### config.mk
export PLATFORM = ihp-sg13g2
export DESIGN_NAME = booth2_mul_pp_stream_generator
export DESIGN_NICKNAME = d
export VERILOG_FILES = /design/src/rtl/booth2_mul_pp_stream_generator_pkg.sv /design/src/rtl/booth2_mul_pp_stream_generator_digit_encoder.sv /design/src/rtl/booth2_mul_pp_stream_generator.sv
export SDC_FILE = /design/constraint.sdc
export NUM_CORES = 1
export LEC_CHECK = 0
export BUFFER_PORTS_ARGS = -buffer_cell sg13g2_buf_2
export CAP_MARGIN = 5
export CORE_UTILIZATION = 57
export CTS_CLUSTER_DIAMETER = 150
export DETAILED_ROUTE_END_ITERATION = 8
export PLACE_DENSITY = 0.95
export SLEW_MARGIN = 20
export SYNTH_ARGS = -nofsm -noshare
export SYNTH_HDL_FRONTEND = slang
export SYNTH_SLANG_ARGS = --single-unit
### constraint.sdc
create_clock -name clk -period 1.7 [get_ports clk]
set_input_delay 0.17 -clock clk [delete_from_list [all_inputs] [get_ports clk]]
set_output_delay 0.17 -clock clk [all_outputs]
set_load 0.01 [all_outputs]
### src/rtl/booth2_mul_pp_stream_generator_pkg.sv
// Shared definitions for the radix-4 Booth partial-product stream generator:
// digit encoding, FSM states and the width/beat-count derivations.
package booth2_mul_pp_stream_generator_pkg;

    typedef enum logic [2:0] {
        DIG_ZERO = 3'd0,
        DIG_POS1 = 3'd1,
        DIG_POS2 = 3'd2,
        DIG_NEG1 = 3'd3,
        DIG_NEG2 = 3'd4
    } booth_digit_e;

    typedef enum logic {
        IDLE = 1'b0,
        BUSY = 1'b1
    } state_e;

    function automatic int calc_num_pp(input int mul_in_wd);
        return mul_in_wd / 2 + 1;
    endfunction

    function automatic int calc_pp_wd(input int mul_in_wd);
        return mul_in_wd + 2;
    endfunction

    function automatic int calc_num_beat(input int mul_in_wd, input int pp_per_cyc);
        return (calc_num_pp(mul_in_wd) + pp_per_cyc - 1) / pp_per_cyc;
    endfunction

    // Triple is {b[2k+1], b[2k], b[2k-1]}.
    function automatic booth_digit_e booth_digit(input logic [2:0] triple);
        booth_digit_e d;
        case (triple)
            3'b001, 3'b010: d = DIG_POS1;
            3'b011:         d = DIG_POS2;
            3'b100:         d = DIG_NEG2;
            3'b101, 3'b110: d = DIG_NEG1;
            default:        d = DIG_ZERO;
        endcase
        return d;
    endfunction

endpackage

### src/rtl/booth2_mul_pp_stream_generator_digit_encoder.sv
// Single Booth digit: turns one multiplier triple and the extended multiplicand
// into a sign-extended partial product plus its deferred +1 negate flag.
module booth2_mul_digit_encoder
    import booth2_mul_pp_stream_generator_pkg::*;
#(
    parameter  int MUL_IN_WD = 32,
    localparam int PP_WD     = calc_pp_wd(MUL_IN_WD)
) (
    input  logic [2:0]         triple,
    input  logic [MUL_IN_WD:0] a_ext,
    output logic [PP_WD-1:0]   pp,
    output logic               s
);

    logic [PP_WD-1:0] mag;
    logic             neg;

    // Negation is ones-complement here; the missing +1 travels as s.
    always_comb begin
        mag = '0;
        neg = 1'b0;
        case (booth_digit(triple))
            DIG_POS1: mag = {a_ext[MUL_IN_WD], a_ext};
            DIG_POS2: mag = {a_ext, 1'b0};
            DIG_NEG1: begin
                mag = {a_ext[MUL_IN_WD], a_ext};
                neg = 1'b1;
            end
            DIG_NEG2: begin
                mag = {a_ext, 1'b0};
                neg = 1'b1;
            end
            default: ;
        endcase
        pp = neg ? ~mag : mag;
        s  = neg;
    end

endmodule

### src/rtl/booth2_mul_pp_stream_generator.sv
// Radix-4 Booth partial-product generator that streams PP_PER_CYC partial
// products per beat over a valid/ready interface.
module booth2_mul_pp_stream_generator
    import booth2_mul_pp_stream_generator_pkg::*;
#(
    parameter  int MUL_IN_WD  = 32,
    parameter  int PP_PER_CYC = 4,
    localparam int NUM_PP     = calc_num_pp(MUL_IN_WD),
    localparam int PP_WD      = calc_pp_wd(MUL_IN_WD),
    localparam int NUM_BEAT   = calc_num_beat(MUL_IN_WD, PP_PER_CYC),
    localparam int IDX_WD     = (NUM_BEAT > 1) ? $clog2(NUM_BEAT) : 1
) (
    input  logic                        clk,
    input  logic                        rstn,
    input  logic                        flush_i,
    input  logic                        in_val,
    output logic                        in_rdy,
    input  logic                        sgn_i,
    input  logic [MUL_IN_WD-1:0]        ai,
    input  logic [MUL_IN_WD-1:0]        bi,
    output logic                        out_val,
    input  logic                        out_rdy,
    output logic [PP_PER_CYC*PP_WD-1:0] out_pp,
    output logic [PP_PER_CYC-1:0]       out_s,
    output logic [IDX_WD-1:0]           out_idx,
    output logic                        out_last
);

    localparam logic [IDX_WD-1:0] LAST_IDX = IDX_WD'(NUM_BEAT - 1);

    state_e                 state, state_nxt;
    logic [IDX_WD-1:0]      cnt, cnt_nxt;
    logic [MUL_IN_WD:0]     a_reg;
    logic [PP_WD:0]         b_reg;
    logic                   accept;
    logic                   beat_done;
    logic                   is_last;
    logic [2:0]             triple [PP_PER_CYC];

    assign out_val   = (state == BUSY);
    assign is_last   = (cnt == LAST_IDX);
    assign out_last  = out_val && is_last;
    assign out_idx   = cnt;
    assign beat_done = out_val && out_rdy;
    assign in_rdy    = rstn && !flush_i && ((state == IDLE) || (beat_done && is_last));
    assign accept    = in_val && in_rdy;

    always_comb begin
        state_nxt = state;
        cnt_nxt   = cnt;
        if (flush_i) begin
            state_nxt = IDLE;
            cnt_nxt   = '0;
        end else begin
            if (beat_done) begin
                cnt_nxt = is_last ? '0 : cnt + IDX_WD'(1);
            end
            case (state)
                IDLE:    if (accept) state_nxt = BUSY;
                BUSY:    if (beat_done && is_last && !accept) state_nxt = IDLE;
                default: state_nxt = IDLE;
            endcase
        end
    end

    // b_reg carries the implicit zero below bit 0 so digit k's triple is b_reg[2k+:3].
    always_ff @(posedge clk) begin
        if (!rstn) begin
            state <= IDLE;
            cnt   <= '0;
            a_reg <= '0;
            b_reg <= '0;
        end else begin
            state <= state_nxt;
            cnt   <= cnt_nxt;
            if (accept) begin
                a_reg <= {sgn_i & ai[MUL_IN_WD-1], ai};
                b_reg <= {{2{sgn_i & bi[MUL_IN_WD-1]}}, bi, 1'b0};
            end
        end
    end

    // Slots past the last digit, or any slot while idle, see a zero triple.
    always_comb begin
        for (int i = 0; i < PP_PER_CYC; i++) begin
            triple[i] = 3'b000;
            if (out_val && ((int'(cnt) * PP_PER_CYC + i) < NUM_PP)) begin
                triple[i] = b_reg[2 * (int'(cnt) * PP_PER_CYC + i) +: 3];
            end
        end
    end

    for (genvar g = 0; g < PP_PER_CYC; g++) begin : g_enc
        booth2_mul_digit_encoder #(
            .MUL_IN_WD (MUL_IN_WD)
        ) u_enc (
            .triple (triple[g]),
            .a_ext  (a_reg),
            .pp     (out_pp[g*PP_WD +: PP_WD]),
            .s      (out_s[g])
        );
    end

endmodule

### ihp-sg13g2_excerpts/config.mk
# From ihp-sg13g2/config.mk (excerpt)
# The design's config.mk overrides what is set with ?=.
export DONT_USE_CELLS += \
sg13g2_lgcp_1 \
sg13g2_sighold \
sg13g2_slgcp_1 \
sg13g2_dfrbp_2
export IO_PLACER_V ?= Metal2
export IO_PLACER_H ?= Metal3
export MIN_ROUTING_LAYER    ?= Metal2
export MAX_ROUTING_LAYER    ?= Metal5
### ihp-sg13g2_excerpts/tech.lef
# From ihp-sg13g2/lef/sg13g2_tech.lef (excerpt)
LAYER Metal2
  TYPE ROUTING ;
  DIRECTION VERTICAL ;
  PITCH 0.48 ;
  WIDTH 0.20 ;
END Metal2
LAYER Metal3
  TYPE ROUTING ;
  DIRECTION HORIZONTAL ;
  PITCH 0.42 ;
  WIDTH 0.20 ;
END Metal3
LAYER Metal4
  TYPE ROUTING ;
  DIRECTION VERTICAL ;
  PITCH 0.48 ;
  WIDTH 0.20 ;
END Metal4
LAYER Metal5
  TYPE ROUTING ;
  DIRECTION HORIZONTAL ;
  PITCH 0.42 ;
  WIDTH 0.20 ;
END Metal5
# From ihp-sg13g2/lef/sg13g2_stdcell.lef (excerpt)
SITE CoreSite
  CLASS CORE ;
  SIZE 0.48 BY 3.78 ;
END CoreSite
### ihp-sg13g2_excerpts/setRC.tcl
# From ihp-sg13g2/setRC.tcl (excerpt)
# kohm/um and pF/um, for estimates until the routed wires are extracted.
set_layer_rc -layer Metal2 -resistance 2.53519E-03 -capacitance 1.69121E-04
set_layer_rc -layer Metal3 -resistance 1.54329E-03 -capacitance 1.82832E-04
set_layer_rc -layer Metal4 -resistance 6.31424E-04 -capacitance 1.66454E-04
set_layer_rc -layer Metal5 -resistance 6.84051E-04 -capacitance 8.57431E-05
set_wire_rc -signal -resistance 2.07259E-03 -capacitance 1.73072E-04
set_wire_rc -clock -resistance 2.48603E-03 -capacitance 1.44812E-04
### ihp-sg13g2_excerpts/cells.lib
/* Parts of the Liberty data used for synthesis and timing (excerpt, values as in the source).
   Cells: for some kinds of gate, the type with the most total area after synthesis of run 1. It
   also covers part of the worst setup path after synthesis of run 1. Delay tables are given for
   some arcs of that path, cut to the rows and columns near its slews and loads. Of an arc's
   conditions, only those that set its delay on the path are kept. Everything else is left out. */
/* ihp-sg13g2/lib/sg13g2_stdcell_typ_1p20V_25C.lib */
library (sg13g2_stdcell_typ_1p20V_25C) {
  delay_model : table_lookup;
  capacitive_load_unit (1,pf);
  leakage_power_unit : "1pW";
  time_unit : "1ns";
  voltage_unit : "1V";
  nom_temperature : 25;
  nom_voltage : 1.2;
  operating_conditions (sg13g2_stdcell_typ_1p20V_25C) {
    process : 1;
    temperature : 25;
    voltage : 1.2;
  }
  lu_table_template (TIMING_DELAY_7x7ds1) {
    variable_1 : input_net_transition;
    variable_2 : total_output_net_capacitance;
  }
  cell (sg13g2_a221oi_1) {
    area : 14.5152;
    cell_leakage_power : 157.856;
    pin (Y) {
      direction : "output";
      function : "!((A1*A2)+(B1*B2)+C1)";
      max_capacitance : 0.3;
    }
    pin (A1) {
      direction : "input";
      capacitance : 0.00296655;
    }
    pin (A2) {
      direction : "input";
      capacitance : 0.00300247;
    }
    pin (B1) {
      direction : "input";
      capacitance : 0.00292453;
    }
    pin (B2) {
      direction : "input";
      capacitance : 0.00302059;
    }
    pin (C1) {
      direction : "input";
      capacitance : 0.0028559;
    }
  }
  cell (sg13g2_a22oi_1) {
    area : 10.8486;
    pin (Y) {
      direction : "output";
      function : "!((A1*A2)+(B1*B2))";
      max_capacitance : 0.3;
      timing () {
        related_pin : "A2";
        timing_sense : negative_unate;
        timing_type : combinational;
        when : "(A1 * B1)";
        cell_rise (TIMING_DELAY_7x7ds1) {
          index_1 ("0.0186, 0.0966");
          index_2 ("0.001, 0.0234");
          values ( \
            "0.0613914, 0.19217", \
            "0.0914372, 0.225951" \
          );
        }
      }
    }
    pin (A1) {
      direction : "input";
      capacitance : 0.00310361;
    }
    pin (A2) {
      direction : "input";
      capacitance : 0.00309569;
    }
    pin (B1) {
      direction : "input";
      capacitance : 0.00303787;
    }
    pin (B2) {
      direction : "input";
      capacitance : 0.00301539;
    }
  }
  cell (sg13g2_buf_16) {
    area : 45.36;
    pin (X) {
      direction : "output";
      function : "A";
      max_capacitance : 4.8;
      timing () {
        related_pin : "A";
        timing_sense : positive_unate;
        timing_type : combinational;
        cell_rise (TIMING_DELAY_7x7ds1) {
          index_1 ("0.0966, 0.174");
          index_2 ("0.001, 0.3744, 0.624");
          values ( \
            "0.09361, 0.168776, 0.212744", \
            "0.118026, 0.195208, 0.238981" \
          );
        }
      }
    }
    pin (A) {
      direction : "input";
      capacitance : 0.0170499;
    }
  }
  cell (sg13g2_dfrbpq_1) {
    area : 48.9888;
    cell_leakage_power : 510.516;
    pin (Q) {
      direction : "output";
      function : "IQ";
      max_capacitance : 0.3;
      timing () {
        related_pin : "CLK";
        timing_sense : non_unate;
        timing_type : rising_edge;
        cell_rise (TIMING_DELAY_7x7ds1) {
          index_1 ("0.0186, 0.0966");
          index_2 ("0.0234, 0.039");
          values ( \
            "0.221556, 0.264872", \
            "0.259702, 0.303134" \
          );
        }
      }
    }
    pin (CLK) {
      direction : "input";
      capacitance : 0.00276968;
    }
    pin (D) {
      direction : "input";
      capacitance : 0.00141962;
    }
    pin (RESET_B) {
      direction : "input";
      capacitance : 0.00508666;
    }
    ff (IQ,IQN) {
      clear : "RESET_B'";
      clocked_on : "CLK";
      next_state : "D";
    }
  }
  cell (sg13g2_mux2_1) {
    area : 18.144;
    pin (X) {
      direction : "output";
      function : "(!S*A0)+(S*A1)";
      max_capacitance : 0.3;
      timing () {
        related_pin : "S";
        timing_sense : negative_unate;
        timing_type : combinational;
        when : "(A0 * !A1)";
        cell_fall (TIMING_DELAY_7x7ds1) {
          index_1 ("0.0186, 0.0966");
          index_2 ("0.001, 0.0234");
          values ( \
            "0.138607, 0.204684", \
            "0.171992, 0.237997" \
          );
        }
      }
    }
    pin (A0) {
      direction : "input";
      capacitance : 0.00278055;
    }
    pin (A1) {
      direction : "input";
      capacitance : 0.00288461;
    }
    pin (S) {
      direction : "input";
      capacitance : 0.00505031;
    }
  }
  cell (sg13g2_nand2_1) {
    area : 7.2576;
    cell_leakage_power : 81.2456;
    pin (Y) {
      direction : "output";
      function : "!(A*B)";
      max_capacitance : 0.3;
    }
    pin (A) {
      direction : "input";
      capacitance : 0.00288593;
    }
    pin (B) {
      direction : "input";
      capacitance : 0.00297812;
    }
  }
  cell (sg13g2_nor2b_1) {
    area : 9.072;
    pin (Y) {
      direction : "output";
      function : "!(A+!B_N)";
      max_capacitance : 0.3;
      timing () {
        related_pin : "A";
        timing_sense : negative_unate;
        timing_type : combinational;
        cell_fall (TIMING_DELAY_7x7ds1) {
          index_1 ("0.0186, 0.0966");
          index_2 ("0.001, 0.0234");
          values ( \
            "0.0218649, 0.0737125", \
            "0.0430792, 0.119788" \
          );
        }
      }
    }
    pin (A) {
      direction : "input";
      capacitance : 0.00292348;
    }
    pin (B_N) {
      direction : "input";
      capacitance : 0.00226593;
    }
  }
  cell (sg13g2_xnor2_1) {
    area : 14.5152;
    cell_leakage_power : 194.767;
    pin (Y) {
      direction : "output";
      function : "!(A^B)";
      max_capacitance : 0.3;
      timing () {
        related_pin : "B";
        timing_sense : non_unate;
        timing_type : combinational;
        cell_rise (TIMING_DELAY_7x7ds1) {
          index_1 ("0.0966, 0.174, 0.3294");
          index_2 ("0.001, 0.0234");
          values ( \
            "0.0754391, 0.216223", \
            "0.0931871, 0.250497", \
            "0.117208, 0.310498" \
          );
        }
      }
    }
    pin (A) {
      direction : "input";
      capacitance : 0.00562179;
    }
    pin (B) {
      direction : "input";
      capacitance : 0.00508831;
    }
  }
}
Word-level counts from Yosys, hierarchy flattened

Cells that the tools add are included.

Flip-flop bits (word level): 70
Bits of input ports: 70
Logic and storage cells: 124

$add $sub $neg: 4
Order comparisons: 4
Equal/unequal tests: 41
Shift operators: 4
Multiplexer cells: 24
Bitwise gates (word level): 8
Reductions and logical operators: 35

Operators by type and width:

| operator            | number |
|---|---|
| $pmux 34 s2         | 4 |
| $mux 34             | 4 |
| $not 34->34         | 4 |
| $shiftx 35x8->3     | 3 |
| $lt 32x6->1 const B | 3 |
| $eq 3x3->1 const B  | 17 |
| $eq 3x2->1 const B  | 16 |
| $pmux 3 s4          | 4 |
| $reduce_or 2->1     | 21 |
| $shiftx 35x7->3     | 1 |
| $eq 3x1->1 const B  | 8 |
| $mux 3              | 5 |
| $add 5x2->6 const B | 2 |
| $logic_and 1x1->1   | 11 |
| $add 5x1->6 const B | 1 |
| $mux 1              | 6 |
| $lt 5x5->1 const B  | 1 |
| $add 3x1->3 const B | 1 |
| $and 1x1->1         | 2 |
| $logic_not 1->1     | 2 |
| $not 1->1           | 2 |
| $pmux 1 s2          | 1 |
| $logic_or 1x1->1    | 1 |

Depth between registers and ports, before layout

Gate-level depths: netlist of run 1.

Word-level depth: 12
Mapped depth: 11
Mapped depth without buffers: 6

Cells and area by module

A second synthesis of run 1 with hierarchy kept.

Cell total of the unflattened synthesis: 1,132
Area total of the unflattened synthesis: 14,426.9 µm²

Modules (own cells, without submodules):

| module                         | times used | cells each | area an instance (µm²) | sequential area each (µm²) |
|---|---|---|---|---|
| booth2_mul_digit_encoder       | 4          | 192        | 1,985.6                | 0.0 |
| booth2_mul_pp_stream_generator | 1          | 364        | 6,484.7                | 3,429.2 |

Least setup slack after synthesis of run 1

OpenSTA, ideal clock, no wires.

Kind: register to output
From: register cnt[1] (netlist: out_idx[1])
To: output out_pp[10]
Data arrival time: 1.321 ns
Required time: 1.530 ns
Slack: 0.209 ns
Cell stages (with the launch flop): 11
Cells stage by stage: dfrbpq_1 buf_16 mux2_1 a22oi_1 buf_8 nor2b_1 mux2_1 buf_8 buf_16 a221oi_1 xnor2_1

Cells in the longest elaborated chain, start to end: 11
Elaborated cells on any way between the ends: 24

RTL lines:

| element                                                                 | line                                               | text |
|---|---|---|
| from (decl)                                                             | booth2_mul_pp_stream_generator.sv:32               | `logic [IDX_WD-1:0] cnt, cnt_nxt;` |
| from (signal assigned)                                                  | booth2_mul_pp_stream_generator.sv:75               | `cnt <= cnt_nxt;` |
| parallel branches: the longest is 2 deep, another holds $shiftx 35x7->3 | n/a                                                |  |
| $mux 3 (*)                                                              | booth2_mul_pp_stream_generator.sv:87               | `if (out_val && ((int'(cnt) * PP_PER_CYC + i) < NUM_PP)) begin` |
| $eq 3x3->1, or another cell as far along                                | booth2_mul_pp_stream_generator_pkg.sv:33           | `case (triple)` |
| $reduce_or 2->1                                                         | booth2_mul_pp_stream_generator_pkg.sv:33           |  |
| $pmux 3 s4 (*)                                                          | booth2_mul_pp_stream_generator_pkg.sv:33           |  |
| $eq 3x1->1, or another cell as far along                                | booth2_mul_pp_stream_generator_digit_encoder.sv:22 | `case (booth_digit(triple))` |
| $reduce_or 2->1 (no source line)                                        | n/a                                                |  |
| $pmux 34 s2                                                             | booth2_mul_pp_stream_generator_digit_encoder.sv:22 |  |
| $not 34->34                                                             | booth2_mul_pp_stream_generator_digit_encoder.sv:35 | `pp = neg ? ~mag : mag;` |
| $mux 34 (*)                                                             | booth2_mul_pp_stream_generator_digit_encoder.sv:35 |  |
| to (decl)                                                               | booth2_mul_pp_stream_generator.sv:23               | `output logic [PP_PER_CYC*PP_WD-1:0] out_pp,` |

Every way passes the cells marked *.

Worst setup path in the final report of run 1

From: register cnt[1] (netlist: out_idx[1])
To: output out_pp[64]

Cells in the longest elaborated chain, start to end: 12
Elaborated cells on any way between the ends: 25

RTL lines:

| element                                  | line |
|---|---|
| $add 5x1->6 (*)                          | booth2_mul_pp_stream_generator.sv:87, booth2_mul_pp_stream_generator.sv:88 |
| $lt 32x6->1                              | booth2_mul_pp_stream_generator.sv:87 |
| $logic_and 1x1->1                        | booth2_mul_pp_stream_generator.sv:87 |
| $mux 3 (*)                               | booth2_mul_pp_stream_generator.sv:87 |
| $eq 3x3->1, or another cell as far along | booth2_mul_pp_stream_generator_pkg.sv:33 |
| $reduce_or 2->1                          | booth2_mul_pp_stream_generator_pkg.sv:33 |
| $pmux 3 s4 (*)                           | booth2_mul_pp_stream_generator_pkg.sv:33 |
| $eq 3x1->1, or another cell as far along | booth2_mul_pp_stream_generator_digit_encoder.sv:22 |
| $reduce_or 2->1 (no source line)         | n/a |
| $pmux 34 s2                              | booth2_mul_pp_stream_generator_digit_encoder.sv:22 |
| $not 34->34                              | booth2_mul_pp_stream_generator_digit_encoder.sv:35 |
| $mux 34 (*)                              | booth2_mul_pp_stream_generator_digit_encoder.sv:35 |

Mark *: on every way between the ends. The rest lies on a longest branch, timed or not.

The excerpt's cells in the synthesized netlist of run 1

Cells by type:

| cell                          | number | total area (µm²) |
|---|---|---|
| dfrbpq_1                      | 70     | 3,429.2 |
| xnor2_1                       | 104    | 1,509.6 |
| nand2_1                       | 174    | 1,262.8 |
| a221oi_1                      | 64     | 929.0 |
| a22oi_1                       | 68     | 737.7 |
| buf_16                        | 8      | 362.9 |
| mux2_1                        | 8      | 145.2 |
| nor2b_1                       | 7      | 63.5 |
| types not in the excerpt (23) | 523    | 5,287.2 |
| total                         | 1,026  | 13,727.0 |

Slew, load and delay along the worst setup path after synthesis of run 1

OpenSTA, ideal clock, no wires.

Kind: register to output
Launch clock arrival: 0.0000 ns

Arc by arc:

| cell     | arc      | edges        | input transition (ns) | load (pF) | arc delay (ns) |
|---|---|---|---|---|---|
| dfrbpq_1 | CLK to Q | rise to rise | 0.0000                | 0.0273    | 0.2234 |
| buf_16   | A to X   | rise to rise | 0.1189                | 0.0508    | 0.1108 |
| mux2_1   | S to X   | rise to fall | 0.0310                | 0.0030    | 0.1500 |
| a22oi_1  | A2 to Y  | fall to rise | 0.0355                | 0.0087    | 0.1132 |
| buf_8    | A to X   | rise to rise | 0.1148                | 0.0202    | 0.1071 |
| nor2b_1  | A to Y   | rise to fall | 0.0281                | 0.0027    | 0.0287 |
| mux2_1   | A0 to X  | fall to fall | 0.0246                | 0.0084    | 0.1243 |
| buf_8    | A to X   | fall to fall | 0.0507                | 0.0562    | 0.0979 |
| buf_16   | A to X   | fall to fall | 0.0373                | 0.0299    | 0.0772 |
| a221oi_1 | A1 to Y  | fall to rise | 0.0222                | 0.0051    | 0.1449 |
| xnor2_1  | B to Y   | rise to rise | 0.1344                | 0.0100    | 0.1439 |

Data arrival time: 1.3213 ns
Required time: 1.5300 ns
Slack: 0.2087 ns

==> flow_summary.json, run 1 <==
{
  "finalHoldViolations": 0,
  "finalCritPeriodShare_pct": 128,
  "utilization_pct": 82.8,
  "design_area_mm2": 0.0194,
  "grtUsageTotal_pct": 16.7,
  "crit_top_cell": "buf_2",
  "leakagePower_uw": 0.488,
  "critPathTopFamily": "buffers and inverters",
  "drv_fanout": 1,
  "synthTopCellsByArea": "dfrbpq_1, xnor2_1, nand2_1",
  "syn_avg_cell_area_um2": 13.4,
  "period_needed_ps": 2170,
  "cp_slowest_stage_delay_ps": 210,
  "seq_area_frac_synth_pct": 25.0,
  "root_buffer": "buf_8",
  "insertion_delay_ps": 300,
  "dieArea_mm2": 0.0362,
  "area_growth_syn_to_layout_pct": 41.0,
  "grt_overflow": 0,
  "min_from": "bi[2]",
  "die_w_um": 190,
  "die_y_um": 190,
  "clk_pin_slew_ps": 30,
  "crit_slowest_cell": "dfrbpq_2",
  "start_util_pct": 58.8,
  "cp_cell_sequence": "buf_8, mux2_1, a22oi_1, buf_2, buf_1, a21o_2, and2_2, buf_4, a221oi_1, nor2_1, buf_2",
  "synth_cells": 1026,
  "viasPerCell": 7.61,
  "status": "complete, but fails checks",
  "htree_levels": 4,
  "vias": 11000,
  "final_antenna_net_count": 0,
  "power_uw": 5110,
  "insertedDiodeCount": 0,
  "ys_ff_latch": 70,
  "fp.coreArea_mm2": 0.0234,
  "failed_checks": "max-fanout violations, negative setup slack",
  "fin_nets": 1502,
  "drive_gt1_share_pct": 31.8,
  "grt_max_degree": 17,
  "place_congestion": 0.549,
  "grt_first_pass_wirelength_um": 68900,
  "core.rowCount": 40,
  "dr.pass1.iters": 5,
  "route.detailed.drc": 0,
  "hold_depth": 3,
  "critPathKind": "reg2out",
  "path_buf_inv": 5,
  "slew_headroom_pct": 88.8,
  "r2r-start": "out_idx[2]",
  "tns_ps": -51480,
  "synth_cell_type_count": 31,
  "start_kind": "flop",
  "cts_num_sinks": 70,
  "crit_arrival_ps": 2000,
  "worst-path-stages": 11,
  "rsz0062_at_grt": "yes",
  "regToRegSetupSlack_ps": -60,
  "setup_viol": 147,
  "end_kind": "primary output",
  "cts_buffers": 17,
  "worstPathMaxFanout": 8,
  "grt_pass1_vias": 9187,
  "yosys.area.top_type": "dfrbpq_1",
  "fin_ws_ps": -472,
  "fin_worst_skew_ps": 9.35,
  "irDropWorstVdd_v": 0.00614,
  "ys.warnings.count": 1,
  "worstHoldPathType": "in2reg",
  "worst_slew_pin_slew_ps": 281,
  "maxCapViolations": 0,
  "max_freq_mhz": 460,
  "dp_hpwl_um": 29800,
  "finalMaxSlewViolations": 0,
  "io_buffers": 215,
  "power_per_cell_area_mw_per_mm2": 264,
  "synth_area_mm2": 0.0137,
  "first_iter_violations": 1646,
  "cts_hold_buf": 0,
  "num_io_pins": 216,
  "hold_path_end": "b_reg[3]",
  "synthDominantCellAreaShare_pct": 25.0,
  "clk_path_buf_depth": 2,
  "routed_wl_um": 56400,
  "nWellTaps": 0,
  "placed_area_mm2": 0.0161,
  "avgRoutedWirePerCell_um": 39.1,
  "cts_tree": "built",
  "reg2reg_depth": 9,
  "required_ps": 1530,
  "antenna_found_initial": 0,
  "r2r-end": "a_reg[25]"
}
## through the flow
stage / worst slack [ps] / cells / hold WS (ps)
2_1_floorplan: 209 / 1095 / 265
3_3_place_gp: 12.4 / 1332 / 282
3_5_place_dp: -73.2 / 1332 / 298
4_1_cts: -289 / 1413 / 22.5
5_1_grt: -571 / 1440 / 11.7
6_report: -472 / 1440 / 41.6
## cell usage after synthesis
cell / number
nand2_1: 174
buf_2: 31
mux2_1: 8
buf_4: 11
nor2_2: 3
a22oi_1: 68
buf_1: 69
nor2_1: 106
tiehi: 1
inv_2: 3
or2_1: 3
xor2_1: 37
nand4_1: 1
nand3_1: 10
nor2b_1: 7
nor2b_2: 1
inv_1: 12
a21oi_2: 1
o21ai_1: 5
a221oi_1: 64
a21oi_1: 75
a21o_2: 1
and2_1: 75
nand2b_1: 4
mux4_1: 8
dfrbpq_1: 70
nor3_1: 35
xnor2_1: 104
buf_16: 8
nand3b_1: 5
buf_8: 26
## routing by layer
layer	share of wire [%]	wire length (um)	GRT usage (%)	up-vias
Metal1	-	-	-	4268
Metal2	40	22700	43.8	5087
Metal3	37	20700	21.9	1482
Metal4	22	12200	3.72	124
Metal5	1.3	758	0.233	-
## what timing repair did
item | in CTS | in global routing
gates resized for setup | 138 | 124
pin swaps | 81 | 105
setup buffers | 55 | 43
setup endpoints to repair | 136 | 187
## where the power goes
group | internal, uW | switching (uW)
clock | 1430 | 691
sequential | 2290 | 62.0
combinational | 282 | 353
## placed cells by master, fill, tap and decap left out, types with 2 or more instances in the layout
master | Yosys | layout
nor2_2 | 3 | 41
buf_8 | 26 | 73
and2_1 | 75 | 72
buf_2 | 31 | 264
nand3b_1 | 5 | 5
a22oi_1 | 68 | 68
nor3_2 | 0 | 2
or2_1 | 3 | 3
mux2_1 | 8 | 7
nor2b_1 | 7 | 5
nor2b_2 | 1 | 3
buf_16 | 8 | 40
xnor2_1 | 104 | 104
tiehi | 1 | 70
inv_1 | 12 | 22
a221oi_1 | 64 | 64
nand2b_1 | 4 | 3
a21oi_1 | 75 | 70
a21oi_2 | 1 | 6
mux4_1 | 8 | 8
nor3_1 | 35 | 33
dfrbpq_1 | 70 | 68
o21ai_1 | 5 | 5
nand3_1 | 10 | 10
nor2_1 | 106 | 68
xor2_1 | 37 | 37
nand2_1 | 174 | 167
and2_2 | 0 | 3
nand2_2 | 0 | 7
dfrbpq_2 | 0 | 2
buf_1 | 69 | 92
inv_2 | 3 | 2
buf_4 | 11 | 11
## area by class of cell
type	instances	area, um2
Multi-Input combinational cell	795	8510
Timing Repair Buffer	463	6010
Fill cell	713	4010
Sequential cell	70	3430
Clock buffer	17	749
Tie cell	70	508
Inverter	15	90.7
Clock inverter	10	54.4
## how the worst max path moves through the flow
stage | to | slack, ps | start
final | out_pp[64] | -470 | out_idx[1]
after global routing | out_pp[117] | -570 | out_idx[0]
after CTS | out_pp[24] | -290 | out_idx[1]
after detailed placement | out_pp[72] | -70 | out_idx[1]
after global placement | out_pp[12] | 10 | out_idx[1]
after floorplan | out_pp[10] | 210 | out_idx[1]
## worst register-to-register path, stage by stage, from the launching register on
cell and delay [ps]:
dfrbpq_1 280, buf_2 160, buf_2 130, nand3_1 170, a21oi_2 150, nand2_1 120, buf_1 180, buf_1 210
nand2_1 130, a21oi_1 110
## logic make-up (layout without fill, tap and decap cells)
logic type,count (synthesis),in the layout,synth area share (%)
compound gates,214,214,17.6
xor+xnor,141,141,14.9
buf+inv,160,505,14.6
flops,70,70,25.0
mux,16,16,3.28
other cells,1,70,0.0529
simple gates,424,424,24.5
Power figures use the tool's default switching activity.
==> inputs of run 2 (changes only) <==
==> constraint.sdc (replaced) <==
create_clock -name clk -period 1.7 [get_ports clk]
set_input_delay 0 -clock clk [delete_from_list [all_inputs] [get_ports clk]]
set_output_delay 0 -clock clk [all_outputs]
set_load 0.01 [all_outputs]
==> flow_summary.json, run 2 (synthesized netlist as in run 1, its figures left out) <==
{
  "hold_path_end": "b_reg[13]",
  "core.rowCount": 40,
  "drv_fanout": 1,
  "final_antenna_net_count": 0,
  "clk_pin_slew_ps": 30,
  "start_util_pct": 58.8,
  "placed_area_mm2": 0.0157,
  "clk_path_buf_depth": 2,
  "required_ps": 1700,
  "fp.coreArea_mm2": 0.0234,
  "r2r-end": "a_reg[10]",
  "nWellTaps": 0,
  "cts_num_sinks": 70,
  "num_io_pins": 216,
  "utilization_pct": 83.1,
  "setup_viol": 138,
  "power_per_cell_area_mw_per_mm2": 264,
  "dp_hpwl_um": 29200,
  "finalCritPeriodShare_pct": 121,
  "antenna_found_initial": 0,
  "insertion_delay_ps": 290,
  "grt_pass1_vias": 8841,
  "fin_ws_ps": -349,
  "finalMaxSlewViolations": 0,
  "die_y_um": 190,
  "insertedDiodeCount": 0,
  "drive_gt1_share_pct": 27.0,
  "grt_first_pass_wirelength_um": 64100,
  "start_kind": "flop",
  "reg2reg_depth": 10,
  "crit_arrival_ps": 2050,
  "final_common_cell": "buf_2",
  "failed_checks": "max-fanout violations, negative setup slack",
  "fin_nets": 1568,
  "design_area_mm2": 0.0194,
  "r2r-start": "out_idx[1]",
  "critPathKind": "reg2out",
  "cts_buffers": 17,
  "grtUsageTotal_pct": 15.4,
  "end_kind": "primary output",
  "io_buffers": 215,
  "rsz0062_at_grt": "yes",
  "htree_levels": 4,
  "vias": 10900,
  "viasPerCell": 7.21,
  "root_buffer": "buf_8",
  "fin_worst_skew_ps": 8.67,
  "route.detailed.drc": 0,
  "avgRoutedWirePerCell_um": 35.4,
  "final_cell_mix": "buf_2, nand2_1, buf_1",
  "status": "complete, but fails checks",
  "worst_slew_pin_slew_ps": 296,
  "worstHoldPathType": "in2reg",
  "slew_headroom_pct": 88.2,
  "dieArea_mm2": 0.0362,
  "pre_cts_slack_ps": -18.3,
  "worstPathMaxFanout": 7,
  "regToRegSetupSlack_ps": 0,
  "hold_depth": 4,
  "dr.pass1.iters": 5,
  "min_from": "bi[12]",
  "grt_max_degree": 17,
  "leakagePower_uw": 0.482,
  "area_growth_syn_to_layout_pct": 41.5,
  "finalHoldViolations": 0,
  "first_iter_violations": 1523,
  "period_needed_ps": 2050,
  "grt_overflow": 0,
  "power_uw": 5130,
  "place_congestion": 0.565,
  "die_w_um": 190,
  "cts_tree": "built",
  "max_freq_mhz": 488,
  "irDropWorstVdd_v": 0.0211,
  "maxCapViolations": 0,
  "routed_wl_um": 53400
}
-- run 2: cell types whose count changed in the layout (fill, tap and decap cells not counted), sizes merged --
cell	delta
dlygate4sd3	+70
buf	-4
-- run 2: cell type report --
class | instances | area, um2
timing repair buffer | 529 | 6140
clock inverter | 10 | 54.4
inverter | 15 | 94.3
multi-input combinational | 795 | 8440
sequential | 70 | 3430
tie | 70 | 508
fill | 676 | 3950
clock buffer | 17 | 749
-- run 2: per-layer routing --
| layer | share of wire [%] | wire (um) | vias to the layer above | track usage, % |
|---|---|---|---|---|
| Metal4 | 19 | 10300 | 69 | 3.23 |
| Metal5 | 0.58 | 308 | - | 0 |
| Metal1 | - | - | 4411 | - |
| Metal2 | 42 | 22600 | 5009 | 39.8 |
| Metal3 | 38 | 20200 | 1369 | 21.2 |
-- run 2: worst max-delay path, stage by stage (launching register included) --
cell and delay (ps):
dfrbpq_2 230, buf_1 100, mux2_1 170, a22oi_1 100, buf_2 140, buf_8 90, nand4_1 190, buf_4 170
buf_2 100, buf_8 80, nor2_2 60, a221oi_1 80, nor2_1 120, buf_2 120
-- run 2: stage by stage --
| step | hold slack, ps | std cells | TNS [ps] |
|---|---|---|---|
| floorplan | 94.5 | 1095 | 0 |
| global placement | 172 | 1331 | 0 |
| detailed placement | 175 | 1331 | -63.2 |
| CTS | 229 | 1455 | -8120 |
| global route | 233 | 1506 | -40040 |
| finish | 257 | 1506 | -29640 |
-- run 2: report_power, final --
group          total [uW]  switching, uW  internal [uW]
clock network        2080            655           1420
logic                 693            352            341
registers            2350           61.7           2290
total                5130           1070           4060
-- run 2: how the worst max path moves through the flow --
stage | depth (start not counted) | slack (ps) | from | to
3_3_place_gp | 9 | 70 | out_idx[1] | out_pp[32]
5_1_grt | 13 | -430 | out_idx[1] | out_pp[35]
3_5_place_dp | 10 | -20 | out_idx[1] | out_pp[74]
6_report | 13 | -350 | out_idx[1] | out_pp[35]
4_1_cts | 10 | -130 | out_idx[1] | out_pp[4]
2_1_floorplan | 10 | 380 | out_idx[1] | out_pp[10]
-- run 2: repair_timing --
item,CTS,global route
pin swaps,25,73
cloned,0,0
setup endpoints to repair,132,185
hold endpoints to repair,70,0
setup buffers,28,65
hold buffers,70,0
resized for setup,79,140
